$ cat config.mk
export PLATFORM = ihp-sg13g2
export DESIGN_NAME = fft_reconfig_sequencer
export DESIGN_NICKNAME = d
export VERILOG_FILES = /design/src/rtl/fft_cfg_pkg.sv /design/src/rtl/recfg_ram_clear.sv /design/src/rtl/fft_reconfig_sequencer.sv
export SDC_FILE = /design/constraint.sdc
export NUM_CORES = 1
export LEC_CHECK = 0
export BUFFER_PORTS_ARGS = -buffer_cell sg13g2_buf_4
export CAP_MARGIN = 20
export CELL_PAD_IN_SITES_DETAIL_PLACEMENT = 2
export CELL_PAD_IN_SITES_GLOBAL_PLACEMENT = 2
export CORE_MARGIN = 20
export CORE_UTILIZATION = 38
export DETAILED_ROUTE_END_ITERATION = 16
export PLACE_DENSITY_LB_ADDON = 0.1
export SLEW_MARGIN = 30
export SYNTH_ARGS = -nofsm -noshare
export SYNTH_HDL_FRONTEND = slang
export SYNTH_HIERARCHICAL = 1
export SYNTH_SLANG_ARGS = --single-unit
$ cat constraint.sdc
create_clock -name clk -period 2.7 [get_ports clk]
set_input_delay 0.54 -clock clk [delete_from_list [all_inputs] [get_ports clk]]
set_output_delay 0.54 -clock clk [all_outputs]
set_load 0.1 [all_outputs]
$ cat src/rtl/fft_cfg_pkg.sv
// Shared definitions for the FFT point-size reconfiguration sequencer:
// sequencer state encoding, point-size select codes and the select-to-points map.
package fft_cfg_pkg;

    typedef enum logic [2:0] {
        ST_RUN    = 3'd0,
        ST_DRAIN  = 3'd1,
        ST_FLUSH  = 3'd2,
        ST_CONFIG = 3'd3,
        ST_CLEAR  = 3'd4,
        ST_RESUME = 3'd5
    } recfg_state_t;

    localparam logic [1:0] SEL_128     = 2'b00;
    localparam logic [1:0] SEL_256     = 2'b01;
    localparam logic [1:0] SEL_512     = 2'b10;
    localparam logic [1:0] SEL_INVALID = 2'b11;

    localparam int CFG_W  = 24;
    localparam int RAM_AW = 8;
    localparam int RAM_DW = 16;
    localparam int FS_W   = 10;

    // Point count for a select code; the invalid code never reaches here in
    // practice and maps to the largest size.
    function automatic logic [FS_W-1:0] sel_to_points(input logic [1:0] sel);
        case (sel)
            SEL_128: return FS_W'(128);
            SEL_256: return FS_W'(256);
            SEL_512: return FS_W'(512);
            default: return FS_W'(512);
        endcase
    endfunction

endpackage

$ cat src/rtl/recfg_ram_clear.sv
// Magnitude-RAM port A owner: clear-address counter plus write mux.
// While clear_en is high the port writes zero to consecutive addresses and
// FFT-side writes are dropped; otherwise the FFT request is passed through
// with one register stage.
module recfg_ram_clear
    import fft_cfg_pkg::*;
#(
    parameter int RAM_DEPTH = 256
) (
    input  logic              clk,
    input  logic              reset,
    input  logic              clear_en,
    output logic              clear_last,
    input  logic              fft_we_in,
    input  logic [RAM_AW-1:0] fft_addr_in,
    input  logic [RAM_DW-1:0] fft_data_in,
    output logic              ram_we,
    output logic [RAM_AW-1:0] ram_addr,
    output logic [RAM_DW-1:0] ram_data
);

    localparam int CW = (RAM_DEPTH > 1) ? $clog2(RAM_DEPTH) : 1;

    logic [CW-1:0] clr_addr;

    assign clear_last = clear_en && (clr_addr == CW'(RAM_DEPTH - 1));

    // Clear address walks 0..RAM_DEPTH-1 while clearing, parks at 0 otherwise
    always_ff @(posedge clk or posedge reset) begin
        if (reset) begin
            clr_addr <= '0;
        end else if (clear_en) begin
            clr_addr <= clr_addr + CW'(1);
        end else begin
            clr_addr <= '0;
        end
    end

    // Registered write port: clear writes take priority over the FFT stream
    always_ff @(posedge clk or posedge reset) begin
        if (reset) begin
            ram_we   <= 1'b0;
            ram_addr <= '0;
            ram_data <= '0;
        end else if (clear_en) begin
            ram_we   <= 1'b1;
            ram_addr <= RAM_AW'(clr_addr);
            ram_data <= '0;
        end else begin
            ram_we   <= fft_we_in;
            ram_addr <= fft_addr_in;
            ram_data <= fft_data_in;
        end
    end

endmodule

$ cat src/rtl/fft_reconfig_sequencer.sv
// FFT point-size reconfiguration sequencer.
// Drains the in-flight frame, flushes the input buffer, resets the FFT core,
// sends the core config word over AXI-Stream, optionally zero-clears the
// magnitude RAM and then re-enables sample intake.
// Optional feature macro: RECFG_CLEAR_RAM_EN enables the RAM clear pass.
// All outputs are registered; the Moore outputs are decoded from next_state.
module fft_reconfig_sequencer
    import fft_cfg_pkg::*;
#(
    parameter logic [1:0] RESET_SEL     = 2'b10,
    parameter int         DRAIN_TIMEOUT = 1048576,
    parameter int         RST_CYCLES    = 16,
    parameter int         RAM_DEPTH     = 256
) (
    input  logic              clk,
    input  logic              reset,
    input  logic [1:0]        req_fft_sel,
    input  logic [CFG_W-1:0]  req_cfg_tdata,
    input  logic              frame_last,
    output logic              cfg_tvalid,
    output logic [CFG_W-1:0]  cfg_tdata,
    input  logic              cfg_tready,
    output logic              fft_reset,
    output logic              buf_enable,
    output logic              buf_flush,
    output logic [FS_W-1:0]   frame_size,
    input  logic              fft_we_in,
    input  logic [RAM_AW-1:0] fft_addr_in,
    input  logic [RAM_DW-1:0] fft_data_in,
    output logic              ram_we,
    output logic [RAM_AW-1:0] ram_addr,
    output logic [RAM_DW-1:0] ram_data,
    output logic              busy,
    output logic              reconfig_done
);

    localparam int CNT_MAX = (DRAIN_TIMEOUT > RST_CYCLES) ? DRAIN_TIMEOUT : RST_CYCLES;
    localparam int CNT_W   = $clog2(CNT_MAX) + 1;

    recfg_state_t     state, next_state;
    logic [CNT_W-1:0] cnt;
    logic [1:0]       req_sel_r;
    logic [CFG_W-1:0] req_data_r;
    logic [1:0]       act_sel;
    logic             pending;
    logic             clear_en;
    logic             clear_last;

    logic             busy_d, buf_enable_d, buf_flush_d, fft_reset_d;
    logic             cfg_tvalid_d, reconfig_done_d, latch_req;

    // A request is pending once a valid registered select differs from the
    // applied one; latching it on FLUSH entry makes the two equal again.
    assign pending = (req_sel_r != SEL_INVALID) && (req_sel_r != act_sel);

`ifdef RECFG_CLEAR_RAM_EN
    assign clear_en = (state == ST_CLEAR);
`else
    assign clear_en = 1'b0;
`endif

    // Request capture: select and config word sampled every cycle
    always_ff @(posedge clk or posedge reset) begin
        if (reset) begin
            req_sel_r  <= RESET_SEL;
            req_data_r <= '0;
        end else begin
            req_sel_r  <= req_fft_sel;
            req_data_r <= req_cfg_tdata;
        end
    end

    // State register and per-state cycle counter (restarts on every transition)
    always_ff @(posedge clk or posedge reset) begin
        if (reset) begin
            state <= ST_FLUSH;
            cnt   <= '0;
        end else begin
            state <= next_state;
            if (next_state != state) begin
                cnt <= '0;
            end else if (state == ST_DRAIN || state == ST_FLUSH) begin
                cnt <= cnt + CNT_W'(1);
            end
        end
    end

    // Next-state logic; frame_last wins naturally when it coincides with timeout
    always_comb begin
        next_state = state;
        case (state)
            ST_RUN: begin
                if (pending) next_state = ST_DRAIN;
            end
            ST_DRAIN: begin
                if (frame_last || (cnt == CNT_W'(DRAIN_TIMEOUT - 1))) next_state = ST_FLUSH;
            end
            ST_FLUSH: begin
                if (cnt == CNT_W'(RST_CYCLES - 1)) next_state = ST_CONFIG;
            end
            ST_CONFIG: begin
`ifdef RECFG_CLEAR_RAM_EN
                if (cfg_tvalid && cfg_tready) next_state = ST_CLEAR;
`else
                if (cfg_tvalid && cfg_tready) next_state = ST_RESUME;
`endif
            end
            ST_CLEAR: begin
                if (clear_last) next_state = ST_RESUME;
            end
            ST_RESUME: begin
                next_state = pending ? ST_DRAIN : ST_RUN;
            end
            default: next_state = ST_FLUSH;
        endcase
    end

    // Output decode from the upcoming state so the registered outputs line up with it
    always_comb begin
        busy_d          = (next_state != ST_RUN);
        buf_enable_d    = (next_state == ST_RUN);
        fft_reset_d     = (next_state == ST_FLUSH);
        buf_flush_d     = (next_state == ST_FLUSH) && (state != ST_FLUSH);
        cfg_tvalid_d    = (next_state == ST_CONFIG);
        reconfig_done_d = (state == ST_RESUME) && (next_state == ST_RUN);
        latch_req       = (state == ST_DRAIN) && (next_state == ST_FLUSH);
    end

    // Output registers
    always_ff @(posedge clk or posedge reset) begin
        if (reset) begin
            busy          <= 1'b1;
            buf_enable    <= 1'b0;
            fft_reset     <= 1'b1;
            buf_flush     <= 1'b0;
            cfg_tvalid    <= 1'b0;
            reconfig_done <= 1'b0;
        end else begin
            busy          <= busy_d;
            buf_enable    <= buf_enable_d;
            fft_reset     <= fft_reset_d;
            buf_flush     <= buf_flush_d;
            cfg_tvalid    <= cfg_tvalid_d;
            reconfig_done <= reconfig_done_d;
        end
    end

    // Applied configuration: only changes on FLUSH entry, so cfg_tdata is
    // frozen for the whole CONFIG handshake.
    always_ff @(posedge clk or posedge reset) begin
        if (reset) begin
            act_sel    <= RESET_SEL;
            cfg_tdata  <= '0;
            frame_size <= sel_to_points(RESET_SEL);
        end else if (latch_req && (req_sel_r != SEL_INVALID)) begin
            act_sel    <= req_sel_r;
            cfg_tdata  <= req_data_r;
            frame_size <= sel_to_points(req_sel_r);
        end
    end

    recfg_ram_clear #(
        .RAM_DEPTH (RAM_DEPTH)
    ) u_ram_clear (
        .clk         (clk),
        .reset       (reset),
        .clear_en    (clear_en),
        .clear_last  (clear_last),
        .fft_we_in   (fft_we_in),
        .fft_addr_in (fft_addr_in),
        .fft_data_in (fft_data_in),
        .ram_we      (ram_we),
        .ram_addr    (ram_addr),
        .ram_data    (ram_data)
    );

endmodule

## Word-level counts from Yosys, hierarchy flattened

Index checks and enable logic that the tools add are counted.

| storage, ports and cells | value |
|---|---|
| flip-flop bits (word level) | 117 |
| input port bits | 55 |
| output and inout bits | 65 |
| word-level logic and storage cells | 53 |

| cells by class | value |
|---|---|
| add/subtract/negate cells | 1 |
| equality and inequality tests | 14 |
| multiplexer cells | 9 |
| reductions and logical operators | 13 |

Operators with widths:

| kind | count |
|---|---|
| 2-to-1 mux 21 bit | 2 |
| adder 21 x 1 -> 21 bit, second input constant | 1 |
| == test 21 x 20 -> 1 bit, second input constant | 1 |
| == test 21 x 4 -> 1 bit, second input constant | 1 |
| one-hot mux 10 bit (2 select lines) | 1 |
| one-hot mux 3 bit (6 select lines) | 1 |
| == test 3 x 2 -> 1 bit, second input constant | 4 |
| 2-to-1 mux 3 bit | 4 |
| == test 3 bit, second input constant | 2 |
| logical AND 1 bit | 6 |
| zero test 3 bit | 2 |
| == test 3 x 1 -> 1 bit, second input constant | 1 |
| != test 3 x 2 -> 1 bit, second input constant | 1 |
| != test 3 bit | 1 |
| nonzero test 3 bit | 1 |
| == test 2 x 1 -> 1 bit, second input constant | 1 |
| zero test 2 bit | 1 |
| logical OR 1 bit | 2 |
| != test 2 bit | 1 |
| != test 2 bit, second input constant | 1 |
| nonzero test 2 bit | 1 |
| 2-to-1 mux 1 bit | 1 |

## Depth between registers and ports, before layout

Gate-level depths: netlist of run 1.

| depth | value |
|---|---|
| depth in word-level cells | 7 |
| depth in mapped cells | 8 |
| mapped depth without buffers | 7 |

## Modules after synthesis

Netlist of run 1, hierarchy kept.

Modules (own cells, without submodules):

| module | times used | cells an instance | area an instance (µm²) | sequential area each (µm²) |
|---|---|---|---|---|
| fft_reconfig_sequencer | 1 | 273 | 6,228.8 | 4,115.1 |
| recfg_ram_clear | 1 | 91 | 2,237.2 | 1,616.6 |

## Worst setup path before layout of run 1

Ideal clock, no wire load.

| timing path | value |
|---|---|
| path kind | flip-flop to flip-flop |
| from | register cnt[1] |
| to | register cfg_tdata[0] |
| setup time | 0.126 ns |
| arrival time | 1.171 ns |
| data required time | 2.574 ns |
| path slack | 1.403 ns |
| cell stages (with the launch flop) | 7 |
| path buffers | 1 |
| clock period less this slack | 1.297 ns |
| path through | dfrbpq_1 nand4_1 nor4_2 a21oi_2 nor2_2 buf_8 mux2_1 |

| on the way | value |
|---|---|
| word-level cells in the longest chain between the ends | 7 |
| elaborated cells on any way between the ends | 9 |
| those cells by class | eq/ne (3); mux (3); reduce/logical (3) |

Ends and longest elaborated chain:

| element | RTL line | text |
|---|---|---|
| start, declared | fft_reconfig_sequencer.sv:41 | `logic [CNT_W-1:0] cnt;` |
| start signal, assigned | fft_reconfig_sequencer.sv:83 | `cnt <= cnt + CNT_W'(1);` |
| == test 21 x 20 -> 1 bit | fft_reconfig_sequencer.sv:96 | `if (frame_last \|\| (cnt == CNT_W'(DRAIN_TIMEOUT - 1))) next_state = ST_FLUSH;` |
| logical OR 1 bit | fft_reconfig_sequencer.sv:96 |  |
| 2-to-1 mux 3 bit | fft_reconfig_sequencer.sv:96 |  |
| one-hot mux 3 bit (6 select lines) * | fft_reconfig_sequencer.sv:91 | `case (state)` |
| == test 3 x 2 -> 1 bit * | fft_reconfig_sequencer.sv:126 | `latch_req = (state == ST_DRAIN) && (next_state == ST_FLUSH);` |
| logical AND 1 bit * | fft_reconfig_sequencer.sv:126 |  |
| logical AND 1 bit * | fft_reconfig_sequencer.sv:155 | `end else if (latch_req && (req_sel_r != SEL_INVALID)) begin` |
| end signal, assigned | fft_reconfig_sequencer.sv:157 | `cfg_tdata <= req_data_r;` |
| end, declared | fft_reconfig_sequencer.sv:21 | `output logic [CFG_W-1:0] cfg_tdata,` |

Mark *: on every way between the ends. The rest lies on a longest branch, timed or not.
A chain may end at the register's enable or synchronous reset.

## Final worst setup path of run 1

| timing path | value |
|---|---|
| from | register cnt[1] |
| to | register cnt[19] |

| on the way | value |
|---|---|
| word-level cells in the longest chain between the ends | 6 |
| elaborated cells on any way between the ends | 11 |
| those cells by class | add/sub (1); eq/ne (3); mux (5); reduce/logical (2) |

Ends and longest elaborated chain:

| element | RTL line | text |
|---|---|---|
| == test 21 x 20 -> 1 bit | fft_reconfig_sequencer.sv:96 |  |
| logical OR 1 bit | fft_reconfig_sequencer.sv:96 |  |
| 2-to-1 mux 3 bit | fft_reconfig_sequencer.sv:96 |  |
| one-hot mux 3 bit (6 select lines) | fft_reconfig_sequencer.sv:91 |  |
| != test 3 bit | fft_reconfig_sequencer.sv:80 | `if (next_state != state) begin` |
| 2-to-1 mux 21 bit or nonzero test 2 bit (tied branches) | n/a |  |

Parallel ways exist; a longest one is shown, timed or not. The select of a mux whose other input is x is not followed.

==> results of run 1 <==
sequential cells by signal, indices dropped and copies added, names as in the netlist, 2 cells and up:
register              flops
cfg_tdata                24
cnt                      21
frame_size                3
req_data_r               24
req_sel_r                 2
state                     3
u_ram_clear/clr_addr      8
u_ram_clear/ram_addr      8
u_ram_clear/ram_data     16
logic make-up after synthesis:
logic type      after synthesis
other cells                   1
xor+xnor                     26
simple gates                125
flops                       117
buf+inv                      38
mux                          32
compound gates               25
through the flow:
| step | std cells | hold slack [ns] | setup WS (ns) | area, sq um | util [%] |
|---|---|---|---|---|---|
| global route | 551 | 0.2202 | 0.9235 | 11720 | 54.81 |
| CTS | 551 | 0.2437 | 1.041 | 11720 | 54.81 |
| detailed placement | 491 | 0.2854 | 1.031 | 10150 | 47.50 |
| floorplan | 371 | 0.2817 | 0.4975 | 8517 | - |
| global placement | 491 | 0.2863 | 1.081 | 10150 | 47.50 |
| finish | 551 | 0.2642 | 1.094 | 11720 | 54.81 |
path summary, 6_finish.rpt:
kind | cells after the start | from | end
min | 1 | req_cfg_tdata[5] | req_data_r[5]
max reg2reg | 6 | cnt[1] | cnt[19]
min in group asynchronous | 2 | reset | u_ram_clear/ram_data[5]
min reg2reg | 2 | frame_size[8] | frame_size[8]
max in group asynchronous | 5 | reset | req_data_r[0]
max | 6 | cnt[1] | cnt[19]
cell usage in the layout, fill, tap and decap left out, drive strengths merged:
master / instances
xnor2: 6
xor2: 20
and4: 2
nand2: 9
nand2b: 5
inv: 28
nand3: 12
a21oi: 11
nor2b: 18
or2: 2
or4: 2
nand3b: 1
a21o: 4
tielo: 8
and3: 4
nor3: 27
dfrbpq: 117
or3: 2
a221oi: 3
o21ai: 6
buf: 190
nor2: 15
nand4: 13
nor4: 5
mux2: 32
a22oi: 1
and2: 8
final cells by class:
cell class / instances / share of cell area [%]
inverters: 17 / 0.7898
repair buffers: 141 / 15.69
tie cells: 8 / 0.4956
flip-flops and latches: 117 / 48.92
clock inverters: 11 / 0.5111
multi-input cells: 208 / 20.75
clock buffers: 49 / 12.84
power by group through the flow:
stage	clock [W]	sequential, W	combinational [W]
floorplan	0	0.00352	0.000415
global placement	0	0.00286	0.00151
detailed placement	0	0.00287	0.00153
CTS	0.00248	0.00286	0.00154
global route	0.00258	0.00288	0.00160
finish	0.00245	0.00286	0.00152
layer usage:
metal / track usage, % / up-vias / routed length (microns)
Metal5: 0 / - / 0
Metal4: 0 / 0 / 40
Metal3: 10.80 / 14 / 7806
Metal2: 18.95 / 1551 / 10960
Metal1: - / 1707 / -
==> flow_metrics.py, run 1 <==
metrics = {
    "outcome": {
        "outcome": "complete, but fails checks",
        "violations": "fanout limit",
    },
    "clock_tree": {
        "cts.sinks": 117,
        "clockBufferDepth": 3,
        "htreeDepth": 5,
        "post_cts_resized": 0,
        "cts_tree": "done",
        "cts_made_buffers": 49,
        "cts_root_buffer": "buf_8",
        "post-cts-setup-buffers": 0,
        "clk_pin_slew_worst_paths_ns": 0.02,
        "clk_latency_ns": 0.36,
        "cts-hold-fix-buffers": 0,
    },
    "grt": {
        "grt_pass1_wl_microns": 28710,
        "overflow": 0,
        "antenna_found_initial": 0,
        "grt_start_max_net_pins": 26,
        "track_usage_pct": 7.204,
        "grt_pass1_vias": 3627,
    },
    "die": {
        "ios": 120,
        "dieArea_sq_um": 35820,
        "dieWidth_microns": 189.3,
        "core_sq_um": 21370,
        "rows": 38,
        "die_y_microns": 189.3,
        "initial_core_util_pct": 39.61,
        "taps": 0,
    },
    "synthesis": {
        "synth_area_per_cell_sq_um": 23.26,
        "synth_top_cell_area_share_pct": 67.70,
        "ys_types": 36,
        "ys_seq_area_share_pct": 67.70,
        "syn-cell-area_sq_um": 8466,
        "yosys.area_share.simple_pct": 14.19,
        "yosys_warnings": 4,
        "synth.cells.most_frequent": "117 x dfrbpq_1, 31 x mux2_1, 25 x nor3_1",
        "postSynthCellCount": 364,
        "synthFlopType": "dfrbpq_1",
        "netlist.top_cell.by_area": "dfrbpq_1",
        "ys_seq_elements": 117,
        "post-synth-top-count-cell": "dfrbpq_1",
        "synth_mux_area_share_pct": 6.880,
        "synth_compound_area_share_pct": 3.193,
        "synth_comb_area_leader": "simple AND/OR/NAND/NOR gates",
        "synth_xor_area_share_pct": 4.458,
        "synthTopCellsByArea": "dfrbpq_1 68%, mux2_1 6.6%, xor2_1 3.4%, nor3_1 2.7%, nor2b_1 1.9%",
    },
    "worst_hold_path": {
        "hold_class": "in2reg",
    },
    "finish": {
        "syn_to_final_growth_pct": 38.38,
        "nets": 597,
        "seqCellArea_sq_um": 5732,
        "multi_input_area_sq_um": 2431,
        "drive_gt1_share_pct": 30.85,
        "n_antenna_cell": 0,
        "fillers": 1186,
    },
    "routing": {
        "via_per_inst": 5.938,
        "vias": 3272,
        "ant_nets": 0,
        "drc": 0,
        "drt-total-wl_microns": 18800,
        "detail_route.iter0.violations": 151,
        "dr.pass1.iters": 4,
        "avgRoutedWirePerCell_microns": 34.13,
    },
    "timing": {
        "timing.final.crit_period_ns": 1.606,
        "fin_skew_ns": 0.008069,
        "post-route-period-util_pct": 59.49,
        "setup_viol": 0,
        "fin_tns_setup_ns": 0,
        "drv_fanout": 1,
        "slew_violations": 0,
        "worst_slew_pin_slew_ns": 0.3522,
        "hold_violations": 0,
        "rsz0062_at_grt": "no",
        "slew-limit-headroom_pct": 85.95,
        "fmax_ghz": 0.6226,
    },
    "worst_setup_path": {
        "worstPathCellList": "nand4_1 > nor4_1 > a21oi_1 > a22oi_1 > buf_1 > nor3_1",
        "r2r_slack_ns": 1.09,
        "cp_slowest_stage_delay_ns": 0.30,
        "path_delay_family": "simple AND/OR/NAND/NOR gates",
        "cp-end-kind": "flop",
        "crit_required_ns": 2.93,
        "crit_fanout": 8,
        "startpoint_type": "flop",
        "crit_buf_inv": 1,
        "path_class": "reg2reg",
        "crit_slowest_cell": "a22oi_1",
        "cp.arrival_ns": 1.84,
    },
    "pwr": {
        "p_switching_w": 0.001898,
        "sequentialPowerShare_pct": 41.8,
        "peakVddDrop_mv": 11.19,
        "total_power_w": 0.006832,
        "p_leak_nw": 700.1,
        "p_int_w": 0.004934,
        "swShare_pct": 27.77,
        "power_density_nw_per_um2": 583.2,
        "power_frac_clock_pct": 35.9,
        "p_comb_share_pct": 22.3,
    },
    "place": {
        "gp_congestion": 0.5164,
        "portBuffers": 112,
        "hpwlAfterDp_microns": 13390,
    },
    "run": {
        "cap_violations": 0,
    },
}
(Power assumes the default switching activity.)
==> inputs of run 2 (changes only) <==
--- a/config.mk
+++ b/config.mk
@@ -10,7 +10,7 @@
 export CELL_PAD_IN_SITES_DETAIL_PLACEMENT = 2
 export CELL_PAD_IN_SITES_GLOBAL_PLACEMENT = 2
 export CORE_MARGIN = 20
-export CORE_UTILIZATION = 38
+export CORE_UTILIZATION = 34
 export DETAILED_ROUTE_END_ITERATION = 16
 export PLACE_DENSITY_LB_ADDON = 0.1
 export SLEW_MARGIN = 30
==> constraint.sdc (replaced) <==
create_clock -name clk -period 1.3 [get_ports clk]
set_input_delay 0.26 -clock clk [delete_from_list [all_inputs] [get_ports clk]]
set_output_delay 0.26 -clock clk [all_outputs]
set_load 0.1 [all_outputs]
==> run 2 against run 1 <==
Net effect:
- the flow finishes with violations (fanout limit, setup timing)
- sequential power grew 110%
- clock skew rose by 0.016 ns
- hold slack got worse by 0.24 ns
- wire length grew 11%
- largest power group unchanged
- utilization down 1.2 points
- critical path depth is 2 higher
- die area up 9.2%
- cell count rose by 16%
- total power up 110%
- count of clock-buffer cells in the layout unchanged
- via count increased by 9.5%
==> flow_metrics.py, run 2 (synthesized netlist as in run 1, its figures left out) <==
metrics = {
    "outcome": {
        "outcome": "complete, but fails checks",
        "violations": "fanout limit, setup timing",
    },
    "timing": {
        "hold_violations": 0,
        "setup_slack_ns": -0.02778,
        "rsz0062_at_grt": "yes",
        "timing.final.crit_period_ns": 1.328,
        "fmax_ghz": 0.7531,
        "slew-limit-headroom_pct": 87.21,
        "slew_violations": 0,
        "post-route-period-util_pct": 102.1,
        "fin_skew_ns": 0.02382,
        "drv_fanout": 1,
        "worst_slew_pin_slew_ns": 0.3208,
        "setup_viol": 20,
    },
    "die": {
        "core_sq_um": 24400,
        "taps": 0,
        "initial_core_util_pct": 34.70,
        "dieArea_sq_um": 39120,
        "dieWidth_microns": 197.8,
        "rows": 41,
        "die_y_microns": 197.8,
        "ios": 120,
    },
    "clock_tree": {
        "htreeDepth": 5,
        "clk_pin_slew_worst_paths_ns": 0.02,
        "clockBufferDepth": 3,
        "cts_made_buffers": 49,
        "clk_latency_ns": 0.38,
        "cts.sinks": 117,
        "cts_root_buffer": "buf_8",
        "cts_tree": "done",
    },
    "grt": {
        "grt_pass1_vias": 4063,
        "track_usage_pct": 7.135,
        "grt_start_max_net_pins": 26,
        "grt_pass1_wl_microns": 30660,
        "overflow": 0,
        "antenna_found_initial": 0,
    },
    "worst_setup_path": {
        "r2r_slack_ns": -0.03,
        "cp-end-kind": "flop",
        "cp.arrival_ns": 1.57,
        "path_class": "reg2reg",
        "startpoint_type": "flop",
        "crit_required_ns": 1.55,
        "crit_fanout": 8,
    },
    "routing": {
        "drt-metal2-wl_microns": 12280,
        "ant_nets": 0,
        "wl_metal4_microns": 91,
        "vias": 3582,
        "wl_metal3_microns": 8485,
        "avgRoutedWirePerCell_microns": 32.68,
        "drt-total-wl_microns": 20850,
        "dr.pass1.iters": 5,
        "via_per_inst": 5.614,
        "drc": 0,
        "dr.max_layer_used": "Metal4",
        "detail_route.iter0.violations": 118,
    },
    "pwr": {
        "p_comb_share_pct": 24.5,
        "p_int_w": 0.01054,
        "p_leak_nw": 834.6,
        "sequentialPowerShare_pct": 40.5,
        "swShare_pct": 27.99,
        "power_density_nw_per_um2": 1119,
        "peakVddDrop_mv": 19.61,
        "p_switching_w": 0.004095,
        "power_frac_clock_pct": 35.0,
    },
    "finish": {
        "multi_input_area_sq_um": 2491,
        "nets": 684,
        "fillers": 1341,
        "drive_gt1_share_pct": 33.39,
        "layout_common_cells": "119 x buf_4, 116 x dfrbpq_1, 49 x buf_1",
        "n_antenna_cell": 0,
        "final_util_pct": 53.60,
        "syn_to_final_growth_pct": 54.48,
        "layout.cells.non_filler": 638,
        "seqCellArea_sq_um": 5734,
        "top_regs": "cfg_tdata: 24 flops, req_data_r: 24 flops, cnt: 21 flops",
        "final_common_cell": "buf_4",
    },
    "run": {
        "cap_violations": 0,
    },
    "place": {
        "portBuffers": 112,
        "post-place-ws_ns": -0.09076,
        "gp_congestion": 0.5201,
        "dp_cells": 531,
        "hpwlAfterDp_microns": 13950,
    },
    "worst_hold_path": {
        "hold_class": "in2reg",
    },
}
[run 2: worst paths after layout]
check | from | endpoint | cells past startpoint
max | cnt[0] | cfg_tdata[8] | 8
min | req_fft_sel[1] | req_sel_r[1] | 2
max reg2reg | cnt[0] | cfg_tdata[8] | 8
min reg2reg | frame_size[8] | frame_size[8] | 2
max in group asynchronous | reset | req_data_r[2] | 4
min in group asynchronous | reset | cfg_tvalid | 2
[run 2: per-layer routing]
| layer | GRT usage [%] | up-vias |
|---|---|---|
| Metal2 | 18.96 | 1685 |
| Metal4 | 0 | 0 |
| Metal5 | 0 | - |
| Metal3 | 10.55 | 16 |
| Metal1 | - | 1881 |
[run 2: stage by stage]
step / setup TNS [ns] / area (sq um) / hold WS (ns) / total power (W)
floorplan: 0 / 8519 / 0.2817 / 0.008168
global placement: -1.233 / 10590 / 0.2845 / 0.009214
CTS: 0 / 12700 / 0.007826 / 0.01451
finish: -0.2086 / 13080 / 0.02572 / 0.01463
detailed placement: -2.339 / 10590 / 0.2861 / 0.009252
global route: -4.012 / 13080 / 0.02628 / 0.01512
[run 2: power groups by stage]
stage | sequential [W] | clock [W] | combinational (W)
2_1_floorplan | 0.00731 | 0 | 0.000862
3_3_place_gp | 0.00592 | 0 | 0.00329
3_5_place_dp | 0.00593 | 0 | 0.00332
4_1_cts | 0.00591 | 0.00516 | 0.00344
5_1_grt | 0.00597 | 0.00539 | 0.00375
6_report | 0.00593 | 0.00512 | 0.00358
[run 2: final cells by class]
class	instances	area share [%]
flip-flops and latches	117	43.84
repair buffers	228	23.97
multi-input cells	208	19.05
clock buffers	49	11.50
inverters	17	0.7353
clock inverters	11	0.4578
tie cells	8	0.4440
[run 2: critical path: stages, from the launching register on]
cell      delay [ns]
dfrbpq_1        0.18
nand4_1         0.14
buf_4           0.12
nor4_2          0.16
a21oi_2         0.13
nor2_2          0.12
buf_8           0.11
buf_16          0.07
mux2_1          0.17
[run 2: what timing repair did]
action | in CTS | in global routing
hold endpoints to repair | 25 | 8
hold buffers | 25 | 8
endpoints found under the setup margin | 38 | 54
setup buffers | 9 | 6
gates resized for setup | 3 | 27
pin swaps | 6 | 11
==> inputs of run 3 (changes only) <==
--- a/config.mk
+++ b/config.mk
@@ -9,10 +9,11 @@
 export CAP_MARGIN = 20
 export CELL_PAD_IN_SITES_DETAIL_PLACEMENT = 2
 export CELL_PAD_IN_SITES_GLOBAL_PLACEMENT = 2
-export CORE_MARGIN = 20
+export CORE_MARGIN = 18
 export CORE_UTILIZATION = 34
 export DETAILED_ROUTE_END_ITERATION = 16
 export PLACE_DENSITY_LB_ADDON = 0.1
+export SKIP_LAST_GASP = 1
 export SLEW_MARGIN = 30
 export SYNTH_ARGS = -nofsm -noshare
 export SYNTH_HDL_FRONTEND = slang
==> run 3 against run 2 <==
Net effect:
- the run still ends with fanout limit, setup timing unresolved
- largest cell class unchanged
- count of clock-buffer cells in the layout did not move
- largest power group unchanged
- sequential power barely moved
- fmax fell by 0.66%
==> flow_metrics.py, run 3 (synthesized netlist as in run 1, its figures left out) <==
metrics = {
    "outcome": {
        "outcome": "complete, but fails checks",
        "violations": "fanout limit, setup timing",
    },
    "timing": {
        "fin_skew_ns": 0.01665,
        "fmax_ghz": 0.7482,
        "slew_violations": 0,
        "hold_violations": 0,
        "post-route-period-util_pct": 102.8,
        "whs_ns": 0.01830,
        "timing.final.crit_period_ns": 1.337,
        "setup_slack_ns": -0.03659,
        "drv_fanout": 1,
        "rsz0062_at_grt": "yes",
        "worst_slew_pin_slew_ns": 0.3306,
        "setup_viol": 40,
        "slew-limit-headroom_pct": 86.81,
    },
    "die": {
        "dieWidth_microns": 193.8,
        "core_sq_um": 24400,
        "taps": 0,
        "ios": 120,
        "dieArea_sq_um": 37560,
        "die_y_microns": 193.8,
        "initial_core_util_pct": 34.70,
        "rows": 41,
    },
    "routing": {
        "drt-metal2-wl_microns": 12120,
        "via_per_inst": 5.654,
        "dr.pass1.iters": 4,
        "wl_metal3_microns": 8340,
        "avgRoutedWirePerCell_microns": 31.95,
        "drc": 0,
        "drt-total-wl_microns": 20510,
        "ant_nets": 0,
        "detail_route.iter0.violations": 89,
        "wl_metal4_microns": 49,
        "vias": 3630,
    },
    "pwr": {
        "p_leak_nw": 828.0,
        "power_density_nw_per_um2": 1110,
        "total_power_w": 0.01473,
        "peakVddDrop_mv": 8.826,
    },
    "clock_tree": {
        "cts.sinks": 117,
        "htreeDepth": 5,
        "clk_latency_ns": 0.38,
        "cts_made_buffers": 49,
        "cts_root_buffer": "buf_8",
        "clk_pin_slew_worst_paths_ns": 0.02,
        "cts_tree": "done",
        "clockBufferDepth": 3,
    },
    "finish": {
        "syn_to_final_growth_pct": 56.86,
        "drive_gt1_share_pct": 35.98,
        "layout.cells.non_filler": 642,
        "final_common_cell": "dfrbpq_1",
        "final_util_pct": 54.42,
        "n_antenna_cell": 0,
        "top_regs": "cfg_tdata: 24 flops, req_data_r: 24 flops, cnt: 21 flops",
        "nets": 688,
        "layout_common_cells": "114 x dfrbpq_1, 113 x buf_4, 57 x buf_1",
    },
    "grt": {
        "grt_start_max_net_pins": 26,
        "antenna_found_initial": 0,
        "grt_pass1_vias": 4092,
        "track_usage_pct": 7.432,
        "grt_pass1_wl_microns": 30880,
        "overflow": 0,
    },
    "place": {
        "post-place-ws_ns": -0.09268,
        "hpwlAfterDp_microns": 13750,
        "gp_congestion": 0.5165,
        "portBuffers": 112,
        "dp_cells": 537,
    },
    "worst_setup_path": {
        "cp.arrival_ns": 1.58,
        "cp_slowest_stage_delay_ns": 0.18,
        "startpoint_type": "flop",
        "r2r_slack_ns": -0.04,
        "path_class": "reg2reg",
        "r2r-end": "cnt[3]",
        "crit_fanout": 5,
        "worstPathCellList": "nand4_1 > buf_2 > nor4_2 > buf_2 > a21oi_2 > buf_2 > a21oi_2 > buf_2 > buf_8 > nor3_2",
        "r2r-start": "cnt[3]",
        "crit_top_cell": "buf_2",
        "cp-end-kind": "flop",
        "crit_start": "cnt[3]",
        "path_delay_family": "buffers and inverters",
        "crit_required_ns": 1.55,
        "reg2regPathDepth": 10,
        "crit_buf_inv": 5,
        "crit_slowest_cell": "dfrbpq_1",
    },
    "run": {
        "cap_violations": 0,
    },
    "worst_hold_path": {
        "hold_class": "in2reg",
        "min-delay-start": "req_fft_sel[1]",
        "hold_depth": 2,
        "min_to": "req_sel_r[1]",
    },
}
-- run 3: changes by cell type in the layout (fill, tap and decap cells not counted), moves of 2 or more --
cell,delta
nor3_1,-17
nor3_2,+17
buf_1,+8
buf_4,-6
buf_16,+2
dfrbpq_1,-2
dfrbpq_2,+2
dlygate4sd3_1,-2
-- run 3: per-stage QoR --
step,cell area [sq um],setup TNS [ns]
2_1_floorplan,8519,0
3_3_place_gp,10600,-1.676
3_5_place_dp,10600,-2.106
4_1_cts,12690,-0.004557
5_1_grt,13280,-3.892
6_report,13280,-0.7646
-- run 3: worst reg2reg max path, delay by kind of cell, from the launching register on --
kind | cells | stage delay, ns
AND/OR/NAND/NOR | 3 | 0.32
buffers and inverters | 5 | 0.56
flip-flops | 1 | 0.18
AO/OA/AOI/OAI | 2 | 0.16
-- run 3: how the worst max path moves through the flow --
stage / cells after the start / endpoint / slack, ns
floorplan: 6 / cfg_tdata[0] / 0.003
global placement: 8 / cnt[16] / -0.08
detailed placement: 8 / cnt[17] / -0.09
CTS: 8 / cnt[16] / -0.002
global route: 8 / fft_reset / -0.11
finish: 10 / cnt[3] / -0.04
-- run 3: routing by layer --
layer | part of all wire (%) | track usage [%] | vias up
Metal5 | 0 | 0 | -
Metal1 | - | - | 1888
Metal3 | 41 | 10.78 | 16
Metal2 | 59 | 19.94 | 1726
Metal4 | 0.24 | 0 | 0
-- run 3: timing repair --
item	in CTS	in global routing
hold buffers	25	6
setup buffers	3	11
endpoints found under the setup margin	40	52
hold endpoints to repair	25	6
gates resized for setup	10	42
pin swaps	5	24
-- run 3: final cells by class --
class / count / area (sq um)
Clock buffer: 49 / 1504
Clock inverter: 11 / 59.88
Fill cell: 1318 / 11120
Inverter: 17 / 94.35
Multi-Input combinational cell: 208 / 2629
Sequential cell: 117 / 5737
Tie cell: 8 / 58.06
Timing Repair Buffer: 232 / 3197
-- run 3: power by group --
part | total (W) | internal, W | switching (W)
clock | 0.00513 | 0.00367 | 0.00146
combinational | 0.00370 | 0.00128 | 0.00242
sequential | 0.00590 | 0.00566 | 0.000239
total | 0.0147 | 0.0106 | 0.00412
